**src/rtl/uart_pkg.sv**
```systemverilog
// Shared definitions for the UART transmit-side buffer: drain FSM encoding,
// default data width and the occupancy-counter width helper.
package uart_pkg;

    localparam int UART_DATA_W = 8;

    typedef enum logic [1:0] {
        S_IDLE      = 2'd0,
        S_REQ       = 2'd1,
        S_WAIT_BUSY = 2'd2,
        S_WAIT_DONE = 2'd3
    } tx_state_e;

    // Occupancy must represent 0..depth inclusive, hence one extra bit.
    function automatic int cnt_width(input int depth);
        return $clog2(depth) + 1;
    endfunction

endpackage

```
**src/rtl/sync_fifo_mem.sv**
```systemverilog
// Circular byte store with write/read pointers and a registered occupancy
// count. Knows nothing about the transmitter; the caller decides when to pop.
module sync_fifo_mem
    import uart_pkg::*;
#(
    parameter int DEPTH = 8,
    parameter int WIDTH = UART_DATA_W,
    localparam int PW   = $clog2(DEPTH),
    localparam int CW   = cnt_width(DEPTH)
) (
    input  logic             clk,
    input  logic             rst_n,
    input  logic             wr_i,
    input  logic [WIDTH-1:0] wdata_i,
    input  logic             rd_i,
    output logic [WIDTH-1:0] rdata_o,
    output logic [CW-1:0]    count_o,
    output logic             full_o,
    output logic             empty_o,
    output logic             drop_o
);

    logic [WIDTH-1:0] mem_q [DEPTH];
    logic [PW-1:0]    wr_ptr_q;
    logic [PW-1:0]    rd_ptr_q;
    logic [CW-1:0]    count_q;
    logic             push;

    // A write into a full store is still taken when a pop frees a slot on the same edge.
    assign push    = wr_i && (!full_o || rd_i);
    assign drop_o  = wr_i && full_o && !rd_i;
    assign full_o  = (count_q == CW'(DEPTH));
    assign empty_o = (count_q == '0);
    assign count_o = count_q;
    assign rdata_o = mem_q[rd_ptr_q];

    // Storage array; contents after reset are don't-care so it carries no reset.
    always_ff @(posedge clk) begin
        if (push) begin
            mem_q[wr_ptr_q] <= wdata_i;
        end
    end

    // Pointers wrap naturally at DEPTH-1; count tracks push/pop imbalance only.
    always_ff @(posedge clk or negedge rst_n) begin
        if (!rst_n) begin
            wr_ptr_q <= '0;
            rd_ptr_q <= '0;
            count_q  <= '0;
        end else begin
            if (push) wr_ptr_q <= wr_ptr_q + PW'(1);
            if (rd_i) rd_ptr_q <= rd_ptr_q + PW'(1);
            case ({push, rd_i})
                2'b10:   count_q <= count_q + CW'(1);
                2'b01:   count_q <= count_q - CW'(1);
                default: count_q <= count_q;
            endcase
        end
    end

endmodule

```
**src/rtl/uart_tx_fifo.sv**
```systemverilog
// Transmit buffer in front of the UART transmitter. Bytes are queued on
// wr_en and drained one at a time over the tx_req/tx_data/tx_busy handshake.
// Handshake: tx_req is a single-cycle pulse that the transmitter samples on
// the following edge, tx_data is held until the next pulse, and the
// transmitter acknowledges by raising tx_busy for the duration of the frame;
// a new request is only issued once tx_busy is low again.
module uart_tx_fifo
    import uart_pkg::*;
#(
    parameter int DEPTH    = 8,
    parameter int WIDTH    = UART_DATA_W,
    parameter int BUSY_TMO = 3,
    localparam int CW      = cnt_width(DEPTH),
    localparam int TW      = (BUSY_TMO > 1) ? $clog2(BUSY_TMO) : 1
) (
    input  logic             clk,
    input  logic             rst_n,
    input  logic             ena,
    input  logic             wr_en,
    input  logic [WIDTH-1:0] wr_data,
    input  logic             clr_err,
    output logic             full,
    output logic             empty,
    output logic [CW-1:0]    count,
    output logic             overflow,
    output logic             lost,
    output logic             tx_req,
    output logic [WIDTH-1:0] tx_data,
    input  logic             tx_busy,
    output tx_state_e        dbg_state
);

    tx_state_e        state_q;
    logic [TW-1:0]    tmo_q;
    logic             tx_req_q;
    logic [WIDTH-1:0] tx_data_q;
    logic             overflow_q, overflow_d;
    logic             lost_q, lost_d;
    logic             pop;
    logic             drop;
    logic             lost_evt;
    logic [WIDTH-1:0] rdata;

    sync_fifo_mem #(
        .DEPTH (DEPTH),
        .WIDTH (WIDTH)
    ) u_mem (
        .clk     (clk),
        .rst_n   (rst_n),
        .wr_i    (wr_en),
        .wdata_i (wr_data),
        .rd_i    (pop),
        .rdata_o (rdata),
        .count_o (count),
        .full_o  (full),
        .empty_o (empty),
        .drop_o  (drop)
    );

    // The only pop point is leaving S_IDLE with a request.
    assign pop      = (state_q == S_IDLE) && !empty && !tx_busy && ena;
    assign lost_evt = (state_q == S_WAIT_BUSY) && !tx_busy && (tmo_q == TW'(BUSY_TMO - 1));

    // Drain FSM: request, then wait for busy to rise (bounded), then to fall.
    always_ff @(posedge clk or negedge rst_n) begin
        if (!rst_n) begin
            state_q   <= S_IDLE;
            tmo_q     <= '0;
            tx_req_q  <= 1'b0;
            tx_data_q <= '0;
        end else begin
            case (state_q)
                S_IDLE: begin
                    if (pop) begin
                        tx_req_q  <= 1'b1;
                        tx_data_q <= rdata;
                        state_q   <= S_REQ;
                    end
                end
                S_REQ: begin
                    tx_req_q <= 1'b0;
                    tmo_q    <= '0;
                    state_q  <= S_WAIT_BUSY;
                end
                S_WAIT_BUSY: begin
                    if (tx_busy) begin
                        state_q <= S_WAIT_DONE;
                    end else if (lost_evt) begin
                        // Byte is treated as consumed; no retry.
                        state_q <= S_IDLE;
                    end else begin
                        tmo_q <= tmo_q + TW'(1);
                    end
                end
                S_WAIT_DONE: begin
                    if (!tx_busy) state_q <= S_IDLE;
                end
                default: state_q <= S_IDLE;
            endcase
        end
    end

    // Sticky error flags: a new event in the same cycle beats clr_err.
    always_comb begin
        overflow_d = overflow_q;
        lost_d     = lost_q;
        if (clr_err) begin
            overflow_d = 1'b0;
            lost_d     = 1'b0;
        end
        if (drop)     overflow_d = 1'b1;
        if (lost_evt) lost_d     = 1'b1;
    end

    // Registered sticky flags.
    always_ff @(posedge clk or negedge rst_n) begin
        if (!rst_n) begin
            overflow_q <= 1'b0;
            lost_q     <= 1'b0;
        end else begin
            overflow_q <= overflow_d;
            lost_q     <= lost_d;
        end
    end

    assign overflow  = overflow_q;
    assign lost      = lost_q;
    assign tx_req    = tx_req_q;
    assign tx_data   = tx_data_q;
    assign dbg_state = state_q;

endmodule

```
**config.mk**
```make
export PLATFORM = asap7
export DESIGN_NAME = uart_tx_fifo
export DESIGN_NICKNAME = d
export VERILOG_FILES = /design/src/rtl/uart_pkg.sv /design/src/rtl/sync_fifo_mem.sv /design/src/rtl/uart_tx_fifo.sv
export SDC_FILE = /design/constraint.sdc
export NUM_CORES = 1
export LEC_CHECK = 0
export ABC_AREA = 1
export BUFFER_PORTS_ARGS = -buffer_cell BUFx2_ASAP7_75t_R
export CELL_PAD_IN_SITES_DETAIL_PLACEMENT = 1
export CELL_PAD_IN_SITES_GLOBAL_PLACEMENT = 1
export CORE_ASPECT_RATIO = 0.7
export CORE_MARGIN = 3
export CORE_UTILIZATION = 29
export CORNER = WC
export DETAILED_ROUTE_END_ITERATION = 8
export PLACE_DENSITY_LB_ADDON = 0.1
export SYNTH_ARGS = -nofsm -noshare
export SYNTH_HDL_FRONTEND = slang
export SYNTH_SLANG_ARGS = --single-unit
```
**constraint.sdc**
```tcl
# times in ps, capacitances in fF
create_clock -name clk -period 580 [get_ports clk]
set_input_delay 0 -clock clk [delete_from_list [all_inputs] [get_ports clk]]
set_output_delay 0 -clock clk [all_outputs]
set_load 10 [all_outputs]
```
==> results_dict.tcl, run 1 <==
set metrics [dict create \
    status "complete, no violations" \
    dieArea_um2 440.0 \
    drive_gt1_share_pct 27.34 \
    async_reset_ff_share_pct 28.09 \
    area_growth_pct 12.78 \
    peakVddDrop_mv 1.674 \
    cp-start-kind "flop" \
    worst_pin_slew_ps 189.9 \
    cpMaxStageDelayCell "DFFASRHQNx1" \
    fin_setup_tns_ps 0 \
    worst_slack_ps 88.07 \
    cts_sinks 89 \
    ys_seq_area_share_pct 43.66 \
    dr_wl_m3_um 674 \
    path_clk_slew_ps 48 \
    p_total_w 0.0007737 \
    insertion_delay_ps 99 \
    regToRegSetupSlack_ps 88 \
    port_buffers 32 \
    p_per_area_mw_per_mm2 10640 \
    synth_common_cells "NAND2x1 (67), DFFHQNx1 (64), INVx1 (59)" \
    ys_types 33 \
    initial_core_util_pct 29.86 \
    slew_viol_final 0 \
    hpwlAfterDp_mm 1.055 \
    design_area_um2 72.70 \
    hold_class "input port to flop" \
    antenna_cells 0 \
    cp_cell_sequence "NAND2x2 -> NOR2x2 -> AOI21x1 -> NAND2x2 -> NOR2x2 -> OA21x2" \
    finalNetCount 577 \
    grt_setup_unrepaired "false" \
    synth_top_area_cell "DFFHQNx1" \
    track_usage_pct 4.215 \
    pin_count 33 \
    slew_headroom_pct 40.67 \
    grt_pass1_vias 4039 \
    grt_pass1_wl_mm 2.285 \
    pre_cts_ws_ps 88.62 \
    vias 4221 \
    synth_top_area_share_pct 28.95 \
    synthTopCellsByArea "DFFHQNx1 (29%), DFFASRHQNx1 (15%), NAND2x1 (9.1%), OAI21x1 (8.0%), AO21x1 (6.8%)" \
    period_share_pct 84.82 \
    wirelength_m2_um 711 \
    worstPathRequired_ps 657 \
    wl_m4_um 74 \
    vias_per_cell 6.425 \
    fmax_ghz 2.033 \
    core_um2 215.9 \
    ys_ff_latch 89 \
    synth_area_um2 64.46 \
    cts_tree "done" \
    cp_data_arrival_time_ps 569 \
    grt_start_max_net_pins 26 \
    cts_max_path_buffers 2 \
    antenna_left 0 \
    grt-ovfl-total 0 \
    hold_depth 5 \
    wire_per_inst_um 2.283 \
    setup_violations 0 \
    synth_ff_type "DFFHQNx1" \
    cap_viol_max_count 0 \
    synth-warning-count 1 \
    cp-end-kind "flop" \
    die_h_um 18.47 \
    die_x_um 23.82 \
    num_rows 45 \
    first_pass_iters 4 \
    critPathTopFamily "simple AND/OR/NAND/NOR gates" \
    clockRootBuffer "BUFx4" \
    leakagePower_nw 716.0 \
    syn_inst 476 \
    cts_max_level 3 \
    drc_errors 0 \
    syn_area_per_cell_um2 0.1354 \
    placed_area_um2 68.22 \
    fin_skew_ps 9.118 \
    path_buf_inv 0 \
    gp_congestion 0.5153 \
    critical_path_class "flop to flop" \
    r2r_cells 6 \
    crit_cells 6 \
    min_period_ps 491.9 \
    hold_viol 0 \
    numCtsBuffers 9 \
    drtIter0Drc 59 \
    worstPathMaxFanout 17 \
    synth.most_common_cell "NAND2x1" \
    wirelength_mm 1.500 \
    slowest_delay_ps 136 \
]
[worst paths after layout]
path,from,to
max reg2reg,u_mem.count_o[2]$_DFFE_PN0P_,u_mem.mem_q[7][0]$_DFFE_PP_
min,wr_data[4],u_mem.mem_q[7][4]$_DFFE_PP_
min reg2reg,u_mem.mem_q[0][4]$_DFFE_PP_,u_mem.mem_q[0][4]$_DFFE_PP_
min in group asynchronous,rst_n,tmo_q[0]$_DFFE_PN0P_
max,u_mem.count_o[2]$_DFFE_PN0P_,u_mem.mem_q[7][0]$_DFFE_PP_
max in group asynchronous,rst_n,tx_data[3]$_DFFE_PN0P_
[per-stage QoR]
| step | hold slack, ps | std cells | utilization (%) |
|---|---|---|---|
| global placement | 47.27 | 601 | 31.60 |
| detailed placement | 47.25 | 601 | 31.60 |
| finish | 6.322 | 657 | 33.68 |
| global route | 4.581 | 657 | 33.68 |
| floorplan | -28.25 | 500 | - |
| CTS | 6.699 | 657 | 33.68 |
[power by group]
part	switching, W	total [W]	internal, W
logic	0.000218	0.000375	0.000157
registers	0.0000493	0.000317	0.000268
clock network	0.0000528	0.0000816	0.0000288
total	0.000320	0.000774	0.000453
[placed cells by master (no fill, tap or decap)]
cell	Yosys	routed
DFFASRHQNx1	25	25
AO32x1	2	2
NOR2x1	29	28
OR3x1	18	18
TIEHIx1	1	25
INVx5	0	3
OR2x2	1	1
OA21x2	29	29
INVx3	1	4
BUFx2	18	78
XNOR2x2	1	1
AND4x1	9	9
OR4x1	1	1
XOR2x2	8	8
NAND2x2	7	7
BUFx4f	2	1
OAI21x1	44	44
AOI221x1	5	5
DFFHQNx1	64	64
AND3x1	4	4
AOI21x1	4	4
INVx4	1	1
NAND3x1	2	2
BUFx4	0	9
NAND2x1	67	67
FAx1	1	1
INVx1	59	59
AND5x1	1	1
BUFx3	1	2
AO21x1	50	50
NOR2x2	9	10
AND2x4	1	1
AO221x1	3	3
[worst register-to-register path, stage delays in order (launching register included)]
cell and delay [ps]:
DFFASRHQNx1 136, NAND2x2 41, NOR2x2 26, AOI21x1 69, NAND2x2 57, NOR2x2 84, OA21x2 61
[logic make-up (layout without fill, tap and decap cells)]
family	count (synthesis)	in the layout	synth area share [%]
compound gates	137	137	22.69
xor+xnor	9	9	2.239
fa+ha+maj	1	1	0.3167
buf+inv	90	157	8.776
flops	89	89	43.66
other cells	1	25	0.06786
simple gates	149	149	22.26
[timing repair]
| item | in CTS | in global routing |
|---|---|---|
| setup endpoints to repair | 0 | 0 |
| endpoints found under the hold margin | 97 | 0 |
| gates resized for setup | 0 | 0 |
| hold buffers | 40 | 0 |
| setup buffers | 0 | 0 |
[area by class of cell]
type                       count  area [um^2]
tap                           90        2.624
multi-input combinational    296        30.68
tie                           25        1.094
inverter                      61        2.741
timing repair buffer          80        5.861
clock buffer                  10        1.035
clock inverter                 6       0.5249
sequential                    89        28.14
fill                        1241        143.2
[sequential cells by signal (all words and copies together), names as in the netlist]
register	cells
u_mem.mem_q	64
tx_req	1
lost	1
tx_data	8
tmo_q	2
overflow	1
u_mem.wr_ptr_q	3
u_mem.rd_ptr_q	3
dbg_state	2
u_mem.count_o	4
[per-layer routing]
layer	vias up	part of all wire [%]	global-route usage, %
M4	34	4.9	1.517
M5	0	2.7	1.094
M7	-	0	0
M3	100	45	7.771
M2	2398	47	10.11
M6	0	0	0
M1	1689	-	-
Note: power is estimated with default switching activity, not from simulation.
==> run 2: changes to the inputs <==
- ABC_AREA: 1 -> 0
- clock period: 580 -> 445 ps (I/O delays scaled with it)
==> run 2 against run 1 <==
Net effect:
- the run now ends with setup timing unresolved
- combinational power up 58%
- cell count up 12%
- power rose by 46%
- flip-flop and latch count unchanged
- critical path type unchanged
- critical endpoint is now u_mem.count_o[2]$_DFFE_PN0P_
- largest cell class unchanged
==> results_dict.tcl, run 2 <==
set metrics [dict create \
    status "finished, violations left" \
    violations "setup timing" \
    top_register "u_mem.mem_q" \
    post-cts-setup-buffer-count 0 \
    ys_seq_area_share_pct 37.44 \
    cts_max_level 3 \
    final_cell_mix "BUFx2 (94), INVx1 (91), OA21x2 (67)" \
    cts_max_path_buffers 2 \
    period_share_pct 100.0 \
    finalNetCount 652 \
    grt_setup_unrepaired "true" \
    pin_count 33 \
    p_total_w 0.001129 \
    endpoint "u_mem.count_o[2]$_DFFE_PN0P_" \
    vias 5254 \
    numCtsBuffers 9 \
    hold_class "input port to flop" \
    antenna_cells 0 \
    grt-ovfl-total 0 \
    grt_pass1_wl_mm 2.919 \
    synthTopCellsByArea "DFFHQNx1 (25%), AO211x2 (15%), DFFASRHQNx1 (13%), OA21x2 (9.1%), OA211x2 (5.4%)" \
    cp_data_arrival_time_ps 542 \
    worstPathRequired_ps 541 \
    fmax_ghz 2.246 \
    cap_viol_max_count 0 \
    synth_area_um2 75.16 \
    place_inst 684 \
    grt_busiest_layer "M2" \
    min_period_ps 445.1 \
    worst_pin_slew_ps 181.3 \
    die_h_um 19.47 \
    ys_ff_latch 89 \
    ys_types 38 \
    syn_area_per_cell_um2 0.1405 \
    cp-start-kind "flop" \
    insertion_delay_ps 101 \
    critical_path_class "flop to flop" \
    p_per_area_mw_per_mm2 13110 \
    setup_violations 1 \
    die_x_um 25.24 \
    worstPathMaxFanout 2 \
    worst_slack_ps -0.1387 \
    vias_per_cell 7.119 \
    r2r_cells 8 \
    r2r_end "u_mem.count_o[2]$_DFFE_PN0P_" \
    cp-end-kind "flop" \
    hpwlAfterDp_mm 1.440 \
    clockRootBuffer "BUFx4" \
    slew_headroom_pct 43.34 \
    synth_top_area_cell "DFFHQNx1" \
    fin_skew_ps 9.255 \
    grt_start_max_net_pins 26 \
    wirelength_mm 2.000 \
    synth_top_area_share_pct 24.83 \
    grtUsagem2_pct 12.96 \
    slew_viol_final 0 \
    leakagePower_nw 929.3 \
    peakVddDrop_mv 3.082 \
    synth-warning-count 1 \
    synth_ff_type "DFFHQNx1" \
    largest_register_ff_count 64 \
    cts_sinks 89 \
    drc_errors 0 \
    core_um2 248.4 \
    synth_common_cells "INVx1 (91), OA21x2 (67), DFFHQNx1 (64)" \
    wire_per_inst_um 2.710 \
    mostFrequentLayoutCell "BUFx2" \
    port_buffers 32 \
    first_pass_iters 3 \
    regToRegSetupSlack_ps -0.1 \
    grt_pass1_vias 4782 \
    async_reset_ff_share_pct 28.09 \
    initial_core_util_pct 30.25 \
    use_m3_pct 7.659 \
    reg2reg_from "u_mem.count_o[3]$_DFFE_PN0P_" \
    critPathLaunch "u_mem.count_o[3]$_DFFE_PN0P_" \
    gp_congestion 0.5570 \
    drtIter0Drc 58 \
    antenna_left 0 \
    final_cells 738 \
    fin_setup_tns_ps -0.1387 \
    area_growth_pct 14.57 \
    num_rows 48 \
    cts_tree "done" \
    track_usage_pct 4.799 \
    drive_gt1_share_pct 47.98 \
    synth.most_common_cell "INVx1" \
    path_clk_slew_ps 48 \
    hold_viol 0 \
    use_m4_pct 1.755 \
    syn_inst 535 \
    dieArea_um2 491.4 \
]
==> run 2: cell families after synthesis <==
family | synth area share, %
other | 0.05820
xor gates and xnor gates | 1.300
adders and majority gates | 0.2716
buffers and inverters | 10.92
AOI/OAI and AO/OA | 40.12
DFF | 37.44
and+or+nand+nor | 9.893
==> run 2: per-layer routing <==
metal,vias to the layer above,wire (um),part of all wire (%)
M2,3034,1030,52
M6,0,0,0
M4,36,125,6.3
M5,0,48,2.4
M3,178,796,40
M7,-,0,0
M1,2006,-,-
==> run 2: critical path: stages (launching register included) <==
cell and delay, ps:
DFFASRHQNx1 97, AND4x1 52, OR4x1 42, NOR2x2 22
FAx1 43, INVx1 28, OR5x1 66, OA211x2 56
AO211x2 35
==> run 2: area by class of cell <==
type	count	area, um^2
tie	25	1.094
inverter	93	4.112
timing repair buffer	114	9.156
fill	1373	162.3
tap	96	2.799
clock inverter	5	0.4082
sequential	89	28.14
multi-input combinational	305	38.84
clock buffer	11	1.560
==> run 2: worst min-delay path by stage <==
stage               slack [ps]                          end  cells past startpoint        from
CTS                        0.1  u_mem.mem_q[4][0]$_DFFE_PP_                      4  wr_data[0]
detailed placement          22         overflow$_DFFE_PN0P_                      2     clr_err
global route               0.4  u_mem.mem_q[5][6]$_DFFE_PP_                      4  wr_data[6]
finish                       6  u_mem.mem_q[5][6]$_DFFE_PP_                      4  wr_data[6]
floorplan                  -28     dbg_state[0]$_DFFE_PN0P_                      0       rst_n
global placement            22         overflow$_DFFE_PN0P_                      2     clr_err
==> run 2: timing repair <==
item / in CTS / in global routing
gates resized for setup: 2 / 6
gates cloned: 0 / 0
pin swaps: 0 / 1
setup endpoints to repair: 1 / 26
endpoints found under the hold margin: 82 / 5
hold buffers: 36 / 2
==> run 2: stage by stage <==
stage          setup WS [ps]  utilization, %  hold WS [ps]  cell area, um^2
2_1_floorplan         -120.2               -        -28.25            76.33
3_3_place_gp           10.77           32.69         21.52            81.23
3_5_place_dp           7.450           32.69         21.98            81.23
4_1_cts                1.806           34.56       0.09909            85.86
5_1_grt               -11.33           34.66        0.4342            86.11
6_report             -0.1387           34.66         6.137            86.11
==> run 2: report_power, final <==
group | internal, W | total, W | switching [W] | leakage, nW
Combinational | 0.000272 | 0.000594 | 0.000320 | 631
Clock | 0.0000580 | 0.000128 | 0.0000704 | 35.4
Sequential | 0.000349 | 0.000407 | 0.0000576 | 263
Total | 0.000679 | 0.00113 | 0.000448 | 929
